**config.mk**
```make
export PLATFORM = asap7
export DESIGN_NAME = anneal_ctrl_flat
export DESIGN_NICKNAME = d
export VERILOG_FILES = /design/src/rtl/anneal_pkg.sv /design/src/rtl/anneal_ctrl_if.sv /design/src/rtl/anneal_ctrl_phase_agree.sv /design/src/rtl/anneal_ctrl.sv /design/src/flat_wrapper.sv
export SDC_FILE = /design/constraint.sdc
export NUM_CORES = 1
export LEC_CHECK = 0
export BUFFER_PORTS_ARGS = -buffer_cell BUFx2_ASAP7_75t_R
export CORE_MARGIN = 1
export CORE_UTILIZATION = 40
export CORNER = BC
export DETAILED_ROUTE_END_ITERATION = 16
export GPL_ROUTABILITY_DRIVEN = 0
export GPL_TIMING_DRIVEN = 0
export PLACE_DENSITY = 0.7
export SLEW_MARGIN = 25
export SYNTH_ARGS = -nofsm -noshare
export SYNTH_HDL_FRONTEND = slang
export SYNTH_SLANG_ARGS = --single-unit
```
**constraint.sdc**
```tcl
# times in ps, capacitances in fF
create_clock -name clk -period 550 [get_ports clk]
set_clock_uncertainty 5 [all_clocks]
set_input_delay 0 -clock clk [delete_from_list [all_inputs] [get_ports clk]]
set_output_delay 0 -clock clk [all_outputs]
set_load 1 [all_outputs]
```
**src/rtl/anneal_pkg.sv**
```systemverilog
// Shared types and helpers for the anneal run controller.
// The matrix wiring and the test benches also use these helpers.
package anneal_pkg;

    typedef enum logic [2:0] {
        ST_IDLE   = 3'd0,
        ST_HOLD   = 3'd1,
        ST_SETTLE = 3'd2,
        ST_SAMPLE = 3'd3,
        ST_DONE   = 3'd4
    } state_t;

    function automatic int max_int(input int a, input int b);
        return (a > b) ? a : b;
    endfunction

    // Coupling pair (i,j), i < j, to flat index k: j outer, i inner.
    function automatic int pair_index(input int i, input int j);
        return (j * (j - 1)) / 2 + i;
    endfunction

    // Middle level of the weight range means no coupling.
    function automatic int neutral_weight(input int num_weights);
        return num_weights / 2;
    endfunction

endpackage

```
**src/rtl/anneal_ctrl_if.sv**
```systemverilog
// Host-side coupling-weight write channel (valid/ready).
interface anneal_ctrl_if #(
    parameter int AW = 2,
    parameter int DW = 3
);
    logic          cfg_valid;
    logic          cfg_ready;
    logic [AW-1:0] cfg_addr;
    logic [DW-1:0] cfg_data;

    modport master (output cfg_valid, output cfg_addr, output cfg_data, input cfg_ready);
    modport slave  (input cfg_valid, input cfg_addr, input cfg_data, output cfg_ready);
endinterface

```
**src/rtl/anneal_ctrl_phase_agree.sv**
```systemverilog
// One oscillator's synchroniser, agreement counter against oscillator 0,
// and majority decision over the sample window.
module phase_agree #(
    parameter int SAMPLE_CYCLES = 16
) (
    input  logic clk,
    input  logic rstn,
    input  logic i_osc,
    input  logic i_ref_sync,
    input  logic i_clear,
    input  logic i_sample,
    output logic o_spin
);
    localparam int CW = $clog2(SAMPLE_CYCLES + 1);

    logic [1:0]    r_sync;
    logic [CW-1:0] r_agree;
    logic [CW-1:0] w_agree_nxt;
    logic          w_hit;

    assign w_hit       = i_sample && (r_sync[1] == i_ref_sync);
    assign w_agree_nxt = r_agree + CW'(w_hit);

    always_ff @(posedge clk) begin
        if (!rstn) begin
            r_sync  <= '0;
            r_agree <= '0;
        end else begin
            r_sync <= {r_sync[0], i_osc};
            if (i_clear) r_agree <= '0;
            else         r_agree <= w_agree_nxt;
        end
    end

    // Decision includes the current cycle's sample; a tie stays in-phase.
    assign o_spin = (2 * 32'(w_agree_nxt)) < SAMPLE_CYCLES;

endmodule

```
**src/rtl/anneal_ctrl.sv**
```systemverilog
// Run controller for the oscillator array: weight bank, reset/settle/sample
// sequencing and spin resolution relative to oscillator 0.
//   state  | meaning
//   IDLE   | waiting for start, weight writes accepted, matrix held in reset
//   HOLD   | matrix reset for RST_CYCLES
//   SETTLE | matrix free-running for the latched run_cycles
//   SAMPLE | counting per-oscillator phase agreement for SAMPLE_CYCLES
//   DONE   | spins updated, done pulse, matrix back in reset
module anneal_ctrl
    import anneal_pkg::*;
#(
    parameter int N             = 3,
    parameter int NUM_WEIGHTS   = 5,
    parameter int RST_CYCLES    = 4,
    parameter int SAMPLE_CYCLES = 16,
    parameter int RUN_W         = 16,
    localparam int P            = N * (N - 1) / 2,
    localparam int WW           = $clog2(NUM_WEIGHTS)
) (
    input  logic             clk,
    input  logic             rstn,
    anneal_ctrl_if.slave     cfg,
    input  logic             start,
    input  logic             abort,
    input  logic [RUN_W-1:0] run_cycles,
    output logic             busy,
    output logic             done,
    output logic [N-1:0]     spins,
    output logic             mat_rstn,
    output logic [P*WW-1:0]  mat_weights,
    input  logic [N-1:0]     mat_outputs
);
    localparam int CNT_W = max_int(RUN_W, max_int($clog2(RST_CYCLES + 1), $clog2(SAMPLE_CYCLES + 1)));
    localparam logic [WW-1:0] W_NEUTRAL = WW'(neutral_weight(NUM_WEIGHTS));
    localparam logic [WW-1:0] W_MAX     = WW'(NUM_WEIGHTS - 1);

    state_t           r_state;
    state_t           w_state_nxt;
    logic [CNT_W-1:0] r_cnt;
    logic [RUN_W-1:0] r_run_cycles;
    logic [WW-1:0]    r_weights [P];
    logic [N-1:0]     r_spins;
    logic [1:0]       r_sync0;
    logic [N-1:0]     w_spin;
    logic             w_tc;
    logic             w_start_acc;
    logic             w_cfg_wr;
    logic             w_sampling;
    logic             w_resolve;

    assign w_tc        = (r_cnt == '0);
    assign w_start_acc = (r_state == ST_IDLE) && start;
    assign w_cfg_wr    = (r_state == ST_IDLE) && cfg.cfg_valid;
    assign w_sampling  = (r_state == ST_SAMPLE);
    assign w_resolve   = (r_state == ST_SAMPLE) && (w_state_nxt == ST_DONE);

    always_ff @(posedge clk) begin
        if (!rstn) r_state <= ST_IDLE;
        else       r_state <= w_state_nxt;
    end

    always_comb begin
        w_state_nxt = r_state;
        case (r_state)
            ST_IDLE:   if (start) w_state_nxt = ST_HOLD;
            ST_HOLD:   if (w_tc) w_state_nxt = (r_run_cycles == '0) ? ST_SAMPLE : ST_SETTLE;
            ST_SETTLE: if (w_tc) w_state_nxt = ST_SAMPLE;
            ST_SAMPLE: if (w_tc) w_state_nxt = ST_DONE;
            ST_DONE:   w_state_nxt = ST_IDLE;
            default:   w_state_nxt = ST_IDLE;
        endcase
        // abort overrides any phase transition
        if (abort && (r_state != ST_IDLE)) w_state_nxt = ST_IDLE;
    end

    always_comb begin
        busy          = 1'b0;
        done          = 1'b0;
        mat_rstn      = 1'b0;
        cfg.cfg_ready = 1'b0;
        case (r_state)
            ST_IDLE:   cfg.cfg_ready = 1'b1;
            ST_HOLD:   busy = 1'b1;
            ST_SETTLE: begin busy = 1'b1; mat_rstn = 1'b1; end
            ST_SAMPLE: begin busy = 1'b1; mat_rstn = 1'b1; end
            ST_DONE:   begin busy = 1'b1; done = 1'b1; end
            default:   cfg.cfg_ready = 1'b0;
        endcase
    end

    // Phase timer: loaded with length-1 on entry, leaves the phase at zero.
    always_ff @(posedge clk) begin
        if (!rstn) begin
            r_cnt <= '0;
        end else if (w_state_nxt != r_state) begin
            case (w_state_nxt)
                ST_HOLD:   r_cnt <= CNT_W'(RST_CYCLES - 1);
                ST_SETTLE: r_cnt <= CNT_W'(r_run_cycles - RUN_W'(1));
                ST_SAMPLE: r_cnt <= CNT_W'(SAMPLE_CYCLES - 1);
                default:   r_cnt <= '0;
            endcase
        end else if (!w_tc) begin
            r_cnt <= r_cnt - CNT_W'(1);
        end
    end

    always_ff @(posedge clk) begin
        if (!rstn) begin
            r_run_cycles <= '0;
            r_spins      <= '0;
            r_sync0      <= '0;
        end else begin
            r_sync0 <= {r_sync0[0], mat_outputs[0]};
            if (w_start_acc) r_run_cycles <= run_cycles;
            if (w_resolve)   r_spins      <= w_spin;
        end
    end

    // Out-of-range addresses are accepted and dropped; levels clamp to the top.
    always_ff @(posedge clk) begin
        if (!rstn) begin
            for (int k = 0; k < P; k++) r_weights[k] <= W_NEUTRAL;
        end else if (w_cfg_wr) begin
            for (int k = 0; k < P; k++) begin
                if (32'(cfg.cfg_addr) == k)
                    r_weights[k] <= (32'(cfg.cfg_data) >= NUM_WEIGHTS) ? W_MAX : cfg.cfg_data;
            end
        end
    end

    for (genvar gk = 0; gk < P; gk++) begin : g_wflat
        assign mat_weights[gk*WW +: WW] = r_weights[gk];
    end

    assign w_spin[0] = 1'b0;
    for (genvar gi = 1; gi < N; gi++) begin : g_osc
        phase_agree #(.SAMPLE_CYCLES(SAMPLE_CYCLES)) u_agree (
            .clk        (clk),
            .rstn       (rstn),
            .i_osc      (mat_outputs[gi]),
            .i_ref_sync (r_sync0[1]),
            .i_clear    (w_start_acc),
            .i_sample   (w_sampling),
            .o_spin     (w_spin[gi])
        );
    end

    assign spins = r_spins;

endmodule

```
**src/flat_wrapper.sv**
```systemverilog
// flat-port wrapper written by rule: the top's interface ports become plain ports
module anneal_ctrl_flat import anneal_pkg::*;
#(
    parameter int N             = 3,
    parameter int NUM_WEIGHTS   = 5,
    parameter int RST_CYCLES    = 4,
    parameter int SAMPLE_CYCLES = 16,
    parameter int RUN_W         = 16,
    localparam int P            = N * (N - 1) / 2,
    localparam int WW           = $clog2(NUM_WEIGHTS)
)
  (clk, rstn, start, abort, run_cycles, busy, done, spins, mat_rstn, mat_weights, mat_outputs, cfg_cfg_valid, cfg_cfg_addr, cfg_cfg_data, cfg_cfg_ready);
  anneal_ctrl_if #(.AW((2)), .DW((3))) cfg_i ();
  input  logic clk;
  input  logic rstn;
  input  logic start;
  input  logic abort;
  input  logic [RUN_W-1:0] run_cycles;
  output logic busy;
  output logic done;
  output logic [N-1:0] spins;
  output logic mat_rstn;
  output logic [P*WW-1:0] mat_weights;
  input  logic [N-1:0] mat_outputs;
  input wire logic [$bits(cfg_i.cfg_valid)-1:0] cfg_cfg_valid;
  input wire logic [$bits(cfg_i.cfg_addr)-1:0] cfg_cfg_addr;
  input wire logic [$bits(cfg_i.cfg_data)-1:0] cfg_cfg_data;
  output wire logic [$bits(cfg_i.cfg_ready)-1:0] cfg_cfg_ready;
  assign cfg_i.cfg_valid = cfg_cfg_valid;
  assign cfg_i.cfg_addr = cfg_cfg_addr;
  assign cfg_i.cfg_data = cfg_cfg_data;
  assign cfg_cfg_ready = cfg_i.cfg_ready;
  anneal_ctrl #(.N(N), .NUM_WEIGHTS(NUM_WEIGHTS), .RST_CYCLES(RST_CYCLES), .SAMPLE_CYCLES(SAMPLE_CYCLES), .RUN_W(RUN_W)) u_core (.clk(clk), .rstn(rstn), .cfg(cfg_i), .start(start), .abort(abort), .run_cycles(run_cycles), .busy(busy), .done(done), .spins(spins), .mat_rstn(mat_rstn), .mat_weights(mat_weights), .mat_outputs(mat_outputs));
endmodule
```
**asap7_excerpts/config.mk**
```make
# Some lines of asap7/config.mk
# The design's config.mk overrides what is set with ?=.
export DONT_USE_CELLS          = *x1p*_ASAP7* *xp*_ASAP7*
export DONT_USE_CELLS          += SDF* ICG*
export IO_PLACER_H             ?= M4
export IO_PLACER_V             ?= M5
export PLACE_DENSITY ?= 0.60
export MIN_ROUTING_LAYER       ?= M2
export MIN_CLK_ROUTING_LAYER   ?= M4
export MAX_ROUTING_LAYER       ?= M7
```
**asap7_excerpts/tech.lef**
```lef
# Some lines of asap7/lef/asap7_tech_1x_201209.lef
LAYER M2
  TYPE ROUTING ;
  DIRECTION HORIZONTAL ;
  WIDTH 0.018 ;
  PITCH 0.045 0.036 ;
END M2
LAYER M3
  TYPE ROUTING ;
  DIRECTION VERTICAL ;
  PITCH 0.036 ;
  WIDTH 0.018 ;
END M3
LAYER M4
  TYPE ROUTING ;
  DIRECTION HORIZONTAL ;
  PITCH 0.048 ;
  WIDTH 0.024 ;
END M4
LAYER M5
  TYPE ROUTING ;
  DIRECTION VERTICAL ;
  PITCH 0.048 ;
  WIDTH 0.024 ;
END M5
LAYER M6
  TYPE ROUTING ;
  DIRECTION HORIZONTAL ;
  PITCH 0.064 ;
  WIDTH 0.032 ;
END M6
LAYER M7
  TYPE ROUTING ;
  DIRECTION VERTICAL ;
  PITCH 0.064 ;
  WIDTH 0.032 ;
  TYPE ROUTING ;
  DIRECTION VERTICAL ;
END M7
# Some lines of asap7/lef/asap7sc7p5t_28_R_1x_220121a.lef
SITE asap7sc7p5t
  CLASS CORE ;
  SIZE 0.054 BY 0.270 ;
END asap7sc7p5t
```
**asap7_excerpts/setRC.tcl**
```tcl
# Some lines of asap7/setRC.tcl
# kohm/um and fF/um, for estimates until the routed wires are extracted.
set_layer_rc -layer M2 -resistance 4.62311E-02 -capacitance 1.84542E-01
set_layer_rc -layer M3 -resistance 3.63251E-02 -capacitance 1.53955E-01
set_layer_rc -layer M4 -resistance 2.03083E-02 -capacitance 1.89434E-01
set_layer_rc -layer M5 -resistance 1.93005E-02 -capacitance 1.71593E-01
set_layer_rc -layer M6 -resistance 1.18619E-02 -capacitance 1.76146E-01
set_layer_rc -layer M7 -resistance 1.25311E-02 -capacitance 1.47030E-01
set_wire_rc -signal -resistance 3.23151E-02 -capacitance 1.73323E-01
set_wire_rc -clock -resistance 5.13971E-02 -capacitance 1.44549E-01
```
**asap7_excerpts/cells.lib**
```liberty
/* Excerpt of the cell library that the flow read, with its values unchanged. Cells: for some kinds
   of gate, the type with the most total area after synthesis. It also covers part of the worst
   setup path after layout. Delay tables are given for some arcs of that path, cut to the rows and
   columns near its slews and loads. Where several tables fit an arc's edges, the slowest sets its
   delay; tables that set no delay on this path are left out. The other tables are samples, cut to
   their first index points. Units and nominal conditions, the same in each file, are given once.
   Everything else is left out. */
/* asap7/lib/NLDM/asap7sc7p5t_AO_RVT_FF_nldm_211120.lib.gz */
library (asap7sc7p5t_AO_RVT_FF_nldm_211120) {
  delay_model : table_lookup;
  capacitive_load_unit (1,ff);
  leakage_power_unit : "1pW";
  time_unit : "1ps";
  voltage_unit : "1V";
  nom_temperature : 0;
  nom_voltage : 0.77;
  operating_conditions (PVT_0P77V_0C) {
    process : 1;
    temperature : 0;
    voltage : 0.77;
  }
  lu_table_template (delay_template_7x7_x1) {
    variable_1 : input_net_transition;
    variable_2 : total_output_net_capacitance;
  }
  cell (AO22x1_ASAP7_75t_R) {
    area : 0.13122;
    pin (Y) {
      direction : output;
      function : "(A1 * A2) + (B1 * B2)";
      timing () {
        related_pin : "B2";
        timing_sense : positive_unate;
        timing_type : combinational;
        when : "(!A1 * A2 * B1)";
        cell_fall (delay_template_7x7_x1) {
          index_1 ("20, 40");
          index_2 ("0.72, 1.44");
          values ( \
            "21.5681, 23.885", \
            "26.3802, 28.7921" \
          );
        }
      }
    }
    pin (A1) {
      direction : input;
      capacitance : 0.415121;
    }
    pin (A2) {
      direction : input;
      capacitance : 0.451093;
    }
    pin (B1) {
      direction : input;
      capacitance : 0.439486;
    }
    pin (B2) {
      direction : input;
      capacitance : 0.466129;
    }
  }
  cell (AO32x2_ASAP7_75t_R) {
    area : 0.13122;
    pin (Y) {
      direction : output;
      function : "(A1 * A2 * A3) + (B1 * B2)";
      timing () {
        related_pin : "A2";
        timing_sense : positive_unate;
        timing_type : combinational;
        when : "(A1 * A3 * B1 * !B2)";
        cell_fall (delay_template_7x7_x1) {
          index_1 ("20, 40");
          index_2 ("2.88, 5.76, 11.52");
          values ( \
            "31.6288, 36.2382, 44.0109", \
            "36.0419, 40.6573, 48.4105" \
          );
        }
      }
    }
    pin (A1) {
      direction : input;
      capacitance : 0.561922;
    }
    pin (A2) {
      direction : input;
      capacitance : 0.469544;
    }
    pin (A3) {
      direction : input;
      capacitance : 0.517215;
    }
    pin (B1) {
      direction : input;
      capacitance : 0.487359;
    }
    pin (B2) {
      direction : input;
      capacitance : 0.443631;
    }
  }
  cell (AOI21x1_ASAP7_75t_R) {
    area : 0.11664;
    pin (Y) {
      direction : output;
      function : "(!A1 * !B) + (!A2 * !B)";
      timing () {
        related_pin : "B";
        timing_sense : negative_unate;
        timing_type : combinational;
        when : "(A1 * !A2)";
        cell_fall (delay_template_7x7_x1) {
          index_1 ("5, 10, 20");
          index_2 ("1.44, 2.88, 5.76");
          values ( \
            "6.55455, 9.24786, 14.3432", \
            "8.12205, 10.7903, 15.9704", \
            "10.2935, 13.6661, 19.081" \
          );
        }
      }
    }
    pin (A1) {
      direction : input;
      capacitance : 1.23979;
    }
    pin (A2) {
      direction : input;
      capacitance : 1.08977;
    }
    pin (B) {
      direction : input;
      capacitance : 1.24162;
    }
  }
}
/* asap7/lib/NLDM/asap7sc7p5t_OA_RVT_FF_nldm_211120.lib.gz */
library (asap7sc7p5t_OA_RVT_FF_nldm_211120) {
  lu_table_template (delay_template_7x7_x1) {
    variable_1 : input_net_transition;
    variable_2 : total_output_net_capacitance;
  }
  cell (OA211x2_ASAP7_75t_R) {
    area : 0.11664;
    leakage_power () {
      value : 109.87;
    }
    pin (Y) {
      direction : output;
      function : "(A1 * B * C) + (A2 * B * C)";
      timing () {
        related_pin : "B";
        timing_sense : positive_unate;
        timing_type : combinational;
        when : "(A1 * A2 * C)";
        cell_fall (delay_template_7x7_x1) {
          index_1 ("5, 10, 20");
          index_2 ("1.44, 2.88");
          values ( \
            "25.5709, 28.4498", \
            "27.1545, 30.0301", \
            "30.2822, 33.1619" \
          );
        }
      }
    }
    pin (A1) {
      direction : input;
      capacitance : 0.541166;
    }
    pin (A2) {
      direction : input;
      capacitance : 0.570419;
    }
    pin (B) {
      direction : input;
      capacitance : 0.437017;
    }
    pin (C) {
      direction : input;
      capacitance : 0.447261;
    }
  }
}
/* asap7/lib/NLDM/asap7sc7p5t_SIMPLE_RVT_FF_nldm_211120.lib.gz */
library (asap7sc7p5t_SIMPLE_RVT_FF_nldm_250407) {
  lu_table_template (delay_template_7x7) {
    variable_1 : input_net_transition;
    variable_2 : total_output_net_capacitance;
  }
  power_lut_template (power_template_7x7) {
    variable_1 : input_transition_time;
    variable_2 : total_output_net_capacitance;
  }
  cell (AND2x2_ASAP7_75t_R) {
    area : 0.08748;
    cell_leakage_power : 91.3895;
    leakage_power () {
      value : 91.3895;
    }
    pin (Y) {
      direction : output;
      function : "(A * B)";
    }
    pin (A) {
      direction : input;
      capacitance : 0.565527;
    }
    pin (B) {
      direction : input;
      capacitance : 0.577011;
    }
  }
  cell (AND5x2_ASAP7_75t_R) {
    area : 0.2916;
    pin (Y) {
      direction : output;
      function : "(A * B * C * D * E)";
      timing () {
        related_pin : "E";
        timing_sense : positive_unate;
        timing_type : combinational;
        cell_rise (delay_template_7x7) {
          index_1 ("5, 10, 20, 40");
          index_2 ("5.76, 11.52");
          values ( \
            "35.9003, 44.987", \
            "36.7176, 45.8078", \
            "37.9501, 47.04", \
            "39.7124, 48.8193" \
          );
        }
      }
    }
    pin (A) {
      direction : input;
      capacitance : 1.08663;
    }
    pin (B) {
      direction : input;
      capacitance : 1.0386;
    }
    pin (C) {
      direction : input;
      capacitance : 1.07039;
    }
    pin (D) {
      direction : input;
      capacitance : 1.03709;
    }
    pin (E) {
      direction : input;
      capacitance : 1.02537;
    }
  }
  cell (NAND2x1_ASAP7_75t_R) {
    area : 0.08748;
    cell_leakage_power : 73.0228;
    leakage_power () {
      value : 73.0228;
    }
    pin (Y) {
      direction : output;
      function : "(!A) + (!B)";
    }
    pin (A) {
      direction : input;
      capacitance : 1.07898;
    }
    pin (B) {
      direction : input;
      capacitance : 1.08055;
    }
  }
  cell (XNOR2x2_ASAP7_75t_R) {
    area : 0.16038;
    cell_leakage_power : 154.365;
    leakage_power () {
      value : 154.365;
    }
    pin (Y) {
      direction : output;
      function : "(A * B) + (!A * !B)";
      internal_power () {
        related_pin : "B";
        rise_power (power_template_7x7) {
          index_1 ("5, 10, 20");
          index_2 ("1.44, 2.88, 5.76");
          values ( \
            "1.28126, 1.30148, 1.31864", \
            "1.26902, 1.28803, 1.30624", \
            "1.2616, 1.28099, 1.29937" \
          );
        }
      }
    }
    pin (A) {
      direction : input;
      capacitance : 1.08224;
    }
    pin (B) {
      direction : input;
      capacitance : 1.01434;
    }
  }
}
/* asap7/lib/NLDM/asap7sc7p5t_SEQ_RVT_FF_nldm_220123.lib */
library (asap7sc7p5t_SEQ_RVT_FF_nldm_220123) {
  lu_table_template (delay_template_7x7) {
    variable_1 : input_net_transition;
    variable_2 : total_output_net_capacitance;
  }
  power_lut_template (passive_power_template_7x1) {
    variable_1 : input_transition_time;
  }
  cell (DFFHQNx1_ASAP7_75t_R) {
    area : 0.2916;
    leakage_power () {
      value : 150.698;
    }
    pin (QN) {
      direction : output;
      function : "IQN";
      timing () {
        related_pin : "CLK";
        timing_sense : non_unate;
        timing_type : rising_edge;
        cell_rise (delay_template_7x7) {
          index_1 ("10, 20");
          index_2 ("2.88, 5.76, 11.52");
          values ( \
            "44.0722, 53.2093, 69.1807", \
            "46.6707, 55.7888, 71.7458" \
          );
        }
      }
    }
    pin (CLK) {
      direction : input;
      capacitance : 0.52201;
      internal_power () {
        when : "(!D * !QN)";
        fall_power (passive_power_template_7x1) {
          index_1 ("5, 10, 20");
          values ( \
            "0.729938, 0.724046, 0.718802" \
          );
        }
      }
    }
    pin (D) {
      direction : input;
      capacitance : 0.62135;
    }
    ff (IQN,IQNN) {
      clocked_on : "CLK";
      next_state : "!D";
    }
  }
}
```
## Yosys cells after proc, flatten, opt, wreduce, memory -nomap -nowiden

Memories as Yosys holds them, arrays and structs flattened.
Cells that the tools add are included.
Widths: inputs -> output; s select.

- Flip-flop bits (word level): 53
- Memories: 1
- RAM bits: 9
- Output and inout bits: 16
- Bits of input ports: 29

Memory list:

| name | depth | bits a word | rd ports | clocked after Yosys merged registers in | wr ports | RTL line | source |
|---|---|---|---|---|---|---|---|
| u_core.r_weights | 3 | 3 | 3 | 0 | 3 | anneal_ctrl.sv:41 | `logic [WW-1:0] r_weights [P];` |

- Multiplexer cells: 31
- Add/sub/neg operators: 4
- Bitwise logic cells: 4
- Equal/unequal tests: 14
- Reduce and logical (&&, ||, !) cells: 14
- $lt $le $gt $ge: 3

Operators with widths:

| kind | number |
|---|---|
| $pmux 16 s3 | 1 |
| $logic_not 16->1 | 2 |
| $mux 16 | 2 |
| $sub 16x1->16 const B | 2 |
| $mux 3 | 9 |
| $mux 1 | 18 |
| $eq 3x2->1 const B | 4 |
| $lt 6x5->1 const B | 2 |
| $pmux 3 s4 | 1 |
| $add 5x1->5 | 2 |
| $eq 3x1->1 const B | 2 |
| $eq 3x3->1 const B | 2 |
| $logic_and 1x1->1 | 6 |
| $reduce_or 2->1 | 2 |
| $reduce_or 4->1 | 1 |
| $ge 3x3->1 const B | 1 |
| $logic_not 3->1 | 1 |
| $ne 3x3->1 | 1 |
| $or 1x1->1 | 3 |
| $reduce_bool 3->1 | 1 |
| $eq 1x1->1 | 2 |
| $eq 2x1->1 const B | 1 |
| $eq 2x2->1 const B | 1 |
| $logic_not 2->1 | 1 |
| other kinds (2) | 2 |

## Logic depth before layout (Yosys ltp)

- Depth in word-level cells: 8
- Gate-level depth with buffers: 8

## By module

Synthesis repeated with hierarchy kept, for this count alone.

- Cells, all modules: 369
- Area, all modules: 50.622 um^2

By module, submodules not included:

| module | times used | area an instance (um^2) | cells each |
|---|---|---|---|
| anneal_ctrl | 1 | 38.812 | 281 |
| phase_agree | 2 | 5.905 | 44 |

## Worst setup path before layout

No wires, ideal clock.

- Path kind: flip-flop to flip-flop
- Start: register u_core.r_run_cycles[0]
- End: register u_core.r_cnt[8]
- Arrival time: 241.7 ps
- Slack: 293.2 ps
- Buffers on the path: 0
- Required time: 534.9 ps
- Cell stages (with the launch flop): 8
- Cells stage by stage: DFFHQNx1 > AND4x2 > AND5x2 > AND5x2 > AOI21x1 > AO32x2 > AO22x1 > OA211x2

- Cells in the longest elaborated chain, start to end: 8
- Elaborated cells between the ends (all ways): 13
- Classes of those cells: 1 x add/sub; 5 x eq/ne; 6 x mux; 1 x reduce/logical

Ends and longest elaborated chain:

| element | RTL line | source |
|---|---|---|
| start, declared | anneal_ctrl.sv:40 | `logic [RUN_W-1:0] r_run_cycles;` |
| start signal, assigned | anneal_ctrl.sv:114 | `if (w_start_acc) r_run_cycles <= run_cycles;` |
| $logic_not 16->1 | anneal_ctrl.sv:66 | `ST_HOLD: if (w_tc) w_state_nxt = (r_run_cycles == '0) ? ST_SAMPLE : ST_SETTLE;` |
| $mux 1 | anneal_ctrl.sv:66 |  |
| $mux 3 | anneal_ctrl.sv:66 |  |
| $pmux 3 s4 | anneal_ctrl.sv:64 | `case (r_state)` |
| $mux 3 | anneal_ctrl.sv:73 | `if (abort && (r_state != ST_IDLE)) w_state_nxt = ST_IDLE;` |
| $eq 3x2->1 / $eq 3x1->1 (equally long branches) | anneal_ctrl.sv:96 | `case (w_state_nxt)` |
| $pmux 16 s3 | anneal_ctrl.sv:96 |  |
| $mux 16 | anneal_ctrl.sv:95 | `end else if (w_state_nxt != r_state) begin` |
| end signal, assigned | anneal_ctrl.sv:97 | `ST_HOLD: r_cnt <= CNT_W'(RST_CYCLES - 1);` |
| end signal, assigned | anneal_ctrl.sv:98 | `ST_SETTLE: r_cnt <= CNT_W'(r_run_cycles - RUN_W'(1));` |
| end signal, assigned | anneal_ctrl.sv:99 | `ST_SAMPLE: r_cnt <= CNT_W'(SAMPLE_CYCLES - 1);` |
| end, declared | anneal_ctrl.sv:39 | `logic [CNT_W-1:0] r_cnt;` |

Parallel ways exist; a longest one is shown, timed or not.
A chain may end at the register's enable or synchronous reset.

## Worst setup path after layout

- Start: register u_core.r_run_cycles[0]
- End: register u_core.r_cnt[5]

Same word-level chain as after synthesis.

## Use of the excerpt's cells after synthesis

Cells by type:

| library cell | number | total area (um^2) |
|---|---|---|
| DFFHQNx1 | 62 | 18.079 |
| XNOR2x2 | 23 | 3.689 |
| OA211x2 | 26 | 3.033 |
| AND2x2 | 33 | 2.887 |
| NAND2x1 | 24 | 2.100 |
| AND5x2 | 3 | 0.875 |
| AOI21x1 | 7 | 0.816 |
| AO22x1 | 5 | 0.656 |
| AO32x2 | 1 | 0.131 |
| types not in the excerpt (21) | 165 | 14.755 |
| all cells | 349 | 47.020 |

## Worst setup path after layout, arc by arc

Extracted parasitics: loads include the wires, and delays are computed at the effective capacitance, not at the whole load.

- Path kind: flip-flop to flip-flop
- Launch clock arrival: 45.0 ps

Arcs:

| library cell | timing arc | transitions | wire delay to the input (ps) | input transition (ps) | fanout | load (fF) | cell delay (ps) |
|---|---|---|---|---|---|---|---|
| DFFHQNx1 | CLK -> QN | rise -> rise | 0.0 | 14.8 | 6 | 5.13 | 52.2 |
| AND4x2 | A -> Y | rise -> rise | 0.5 | 39.9 | 6 | 6.59 | 41.6 |
| AND5x2 | E -> Y | rise -> rise | 2.0 | 30.1 | 3 | 3.17 | 34.6 |
| AND5x2 | E -> Y | rise -> rise | 0.5 | 17.8 | 2 | 2.22 | 32.0 |
| AOI21x1 | B -> Y | rise -> fall | 0.2 | 14.2 | 5 | 4.13 | 14.1 |
| AO32x2 | A2 -> Y | fall -> fall | 0.4 | 25.6 | 9 | 6.20 | 37.7 |
| AO22x1 | B2 -> Y | fall -> fall | 1.2 | 23.5 | 1 | 0.57 | 21.9 |
| OA211x2 | B -> Y | fall -> fall | 0.0 | 7.4 | 1 | 0.70 | 24.9 |

- Arrival time: 308.9 ps
- Required time: 588.8 ps
- Slack: 279.9 ps

==> impl_metrics.env <==
export IMPL_status="finished, final reports clean"
export IMPL_yosysTopAreaCellShare=0.3845
export IMPL_grt_usage=0.07379
export IMPL_grt_max_degree=11
export IMPL_yosysSeqAreaShare=0.3845
export IMPL_clock_fmax_mhz=3702
export IMPL_antenna_left=0
export IMPL_yosys_warnings=1
export IMPL_rows=39
export IMPL_rsz0062_at_grt="false"
export IMPL_n_antenna_cell=0
export IMPL_required_ps=589
export IMPL_io_pins=45
export IMPL_nets=512
export IMPL_use_m4=0.02296
export IMPL_port_buffers=42
export IMPL_grt_ovfl_total=0
export IMPL_p_leak_nw=39.23
export IMPL_cts_setup_buffers=0
export IMPL_ys_flop_type="DFFHQNx1"
export IMPL_worstPathMaxFanout=9
export IMPL_timing_final_crit_period_ps=270.1
export IMPL_initial_utilization=0.4135
export IMPL_syn2layout_area_growth_pct=28.31
export IMPL_synth_comb_area_leader="simple AND/OR/NAND/NOR gates"
export IMPL_die_h_um=12.84
export IMPL_fillerInstances=552
export IMPL_drc_errors=0
export IMPL_synth_area_leaders="DFFHQNx1 38%, XNOR2x2 7.8%, OA211x2 6.4%"
export IMPL_synth_compound_area_frac=0.1857
export IMPL_postSynthCellCount=349
export IMPL_worst_pin_slew_ps=49.83
export IMPL_hpwl_um=681.6
export IMPL_dp_cells=469
export IMPL_yosys_area_share_simple=0.2853
export IMPL_async_flop_share=0
export IMPL_crit_path_end_kind="register"
export IMPL_syn_avg_cell_area_um2=0.1347
export IMPL_clk_pin_slew_worst_paths_ps=16
export IMPL_insertion_delay_ps=45
export IMPL_clk_path_buf_depth=2
export IMPL_cts_buffers=9
export IMPL_cts_tree="done"
export IMPL_irDropWorstVdd_v=0.003599
export IMPL_die_x_um=12.84
export IMPL_drive_above_1_share=0.5492
export IMPL_worstSetupPathType="reg -> reg"
export IMPL_syn_num_nets=378
export IMPL_drt_first_iter_violations=76
export IMPL_postPlaceCellArea_um2=52.36
export IMPL_wl_m2_um=368
export IMPL_dr_wl_m4_um=78
export IMPL_vias=3685
export IMPL_tns_ps=0
export IMPL_crit_arrival_ps=309
export IMPL_route_m3_wl_um=493
export IMPL_max_cap_violations=0
export IMPL_die_area_um2=164.9
export IMPL_coreArea_um2=113.7
export IMPL_synth_area_um2=47.02
export IMPL_cp_start_kind="register"
export IMPL_via_per_inst=6.511
export IMPL_busiest_layer="M3"
export IMPL_final_util=0.5305
export IMPL_finalWirelength_um=976
export IMPL_setup_viol=0
export IMPL_hold_viol=0
export IMPL_grt_first_pass_wirelength_um=1578
export IMPL_finalPower_mw=0.9336
export IMPL_grtUsagem3=0.1568
export IMPL_use_m2=0.1534
export IMPL_max_slew_margin=0.8443
export IMPL_finalCritPeriodShare=0.4911
export IMPL_final_cells=566
export IMPL_hold_path_class="in -> reg"
export IMPL_synth_top_area_cell="DFFHQNx1"
export IMPL_report_final_slew_viol_count=0
export IMPL_clkSinkCount=62
export IMPL_synth_adder_area_share=0
export IMPL_synthXorXnorAreaFrac=0.09209
export IMPL_post_route_cell_area_um2=60.33
export IMPL_power_density_mw_per_mm2=15470
export IMPL_dr_pass1_iters=4
export IMPL_root_buffer="BUFx4"
export IMPL_wl_per_cell_um=1.724
export IMPL_first_global_vias=3561
export IMPL_cts_resized=0
export IMPL_hold_buffers=81
export IMPL_synth_ff_latch_count=62
export IMPL_cts_htree_levels=3
export IMPL_synth_distinct_cells=30
==> layout make-up <==
type	count	area, um^2	share of cell area
Timing Repair Buffer	123	8.967	0.1486
Sequential cell	62	18.08	0.2997
Clock inverter	1	0.07290	0.001208
Buffer	16	1.268	0.02102
Inverter	26	1.152	0.01909
Multi-Input combinational cell	244	26.48	0.4389
Tie cell	1	0.04374	0.0007250
Clock buffer	15	1.997	0.03311
Tap cell	78	2.274	0.03770
==> stage by stage <==
step | worst slack [ps] | hold slack [ps]
finish | 279.9 | 1.676
global route | 274.0 | 0.1202
CTS | 281.7 | 0.04860
detailed placement | 277.3 | 8.911
global placement | 278.3 | 8.803
floorplan | 293.2 | -2.847
==> synthesized netlist by cell type (8+ instances only) <==
master and count:
DFFHQNx1 62, AND2x2 33, OA211x2 26, INVx1 25, AND3x1 24, NAND2x1 24, XNOR2x2 23, AND4x1 19
NOR2x1 14, AO21x1 13, BUFx2 13, OA21x2 11, OR3x1 8
==> kinds of logic (layout without fill, tap and decap cells) <==
logic type | count (synthesis) | count (layout)
DFF | 62 | 62
xor gates and xnor gates | 27 | 27
other | 1 | 1
AOI/OAI and AO/OA | 77 | 77
and+or+nand+nor | 140 | 140
buffers and inverters | 42 | 181
==> cell usage in the layout, fill, tap and decap left out, types with 3 or more instances in the layout <==
master / instances
OA21x2: 11
AND4x2: 4
AO21x1: 13
OR2x2: 7
AND5x1: 3
DFFHQNx1: 62
AND3x1: 24
AND2x2: 33
OR3x1: 8
XNOR2x2: 23
NAND2x1: 24
XOR2x2: 4
BUFx2: 138
NOR2x1: 14
AND5x2: 3
OAI21x1: 4
AO32x1: 7
AO22x1: 5
OA211x2: 26
AOI21x1: 7
AND4x1: 19
BUFx4: 9
BUFx12: 4
INVx1: 25
==> critical path, stage by stage, from the launching register on <==
cell	delay (ps)
DFFHQNx1	52
AND4x2	42
AND5x2	35
AND5x2	32
AOI21x1	14
AO32x2	38
AO22x1	22
OA211x2	25
==> report_power, final <==
group,internal (mW),switching [mW]
clock,0.0931,0.0622
sequential,0.228,0.0368
combinational,0.289,0.224
==> state kept, by name, indices dropped and copies added, names as in the netlist <==
signal	cells
u_core.r_sync0	2
u_core.r_weights	9
u_core.g_osc.u_agree.r_sync	4
u_core.r_run_cycles	16
u_core.spins	2
u_core.g_osc.u_agree.r_agree	10
u_core.r_state	3
u_core.r_cnt	16
==> path summary, 6_finish.rpt <==
path	startpoint	cells after the start	endpoint	slack, ps
worst max-delay path	u_core.r_run_cycles[0]	7	u_core.r_cnt[5]	280
worst min register to register	u_core.g_osc[1].u_agree.r_sync[0]	1	u_core.g_osc[1].u_agree.r_sync[1]	28
worst min-delay path	cfg_cfg_data[2]	5	u_core.r_weights[0][8]	2
worst max register to register	u_core.r_run_cycles[0]	7	u_core.r_cnt[5]	280
==> per-layer routing <==
layer / up-vias / share of wire
M1: 1500 / -
M2: 1968 / 0.38
M3: 176 / 0.51
M4: 41 / 0.080
M5: 0 / 0.037
M6: 0 / 0
M7: - / 0
(Power assumes the default switching activity.)
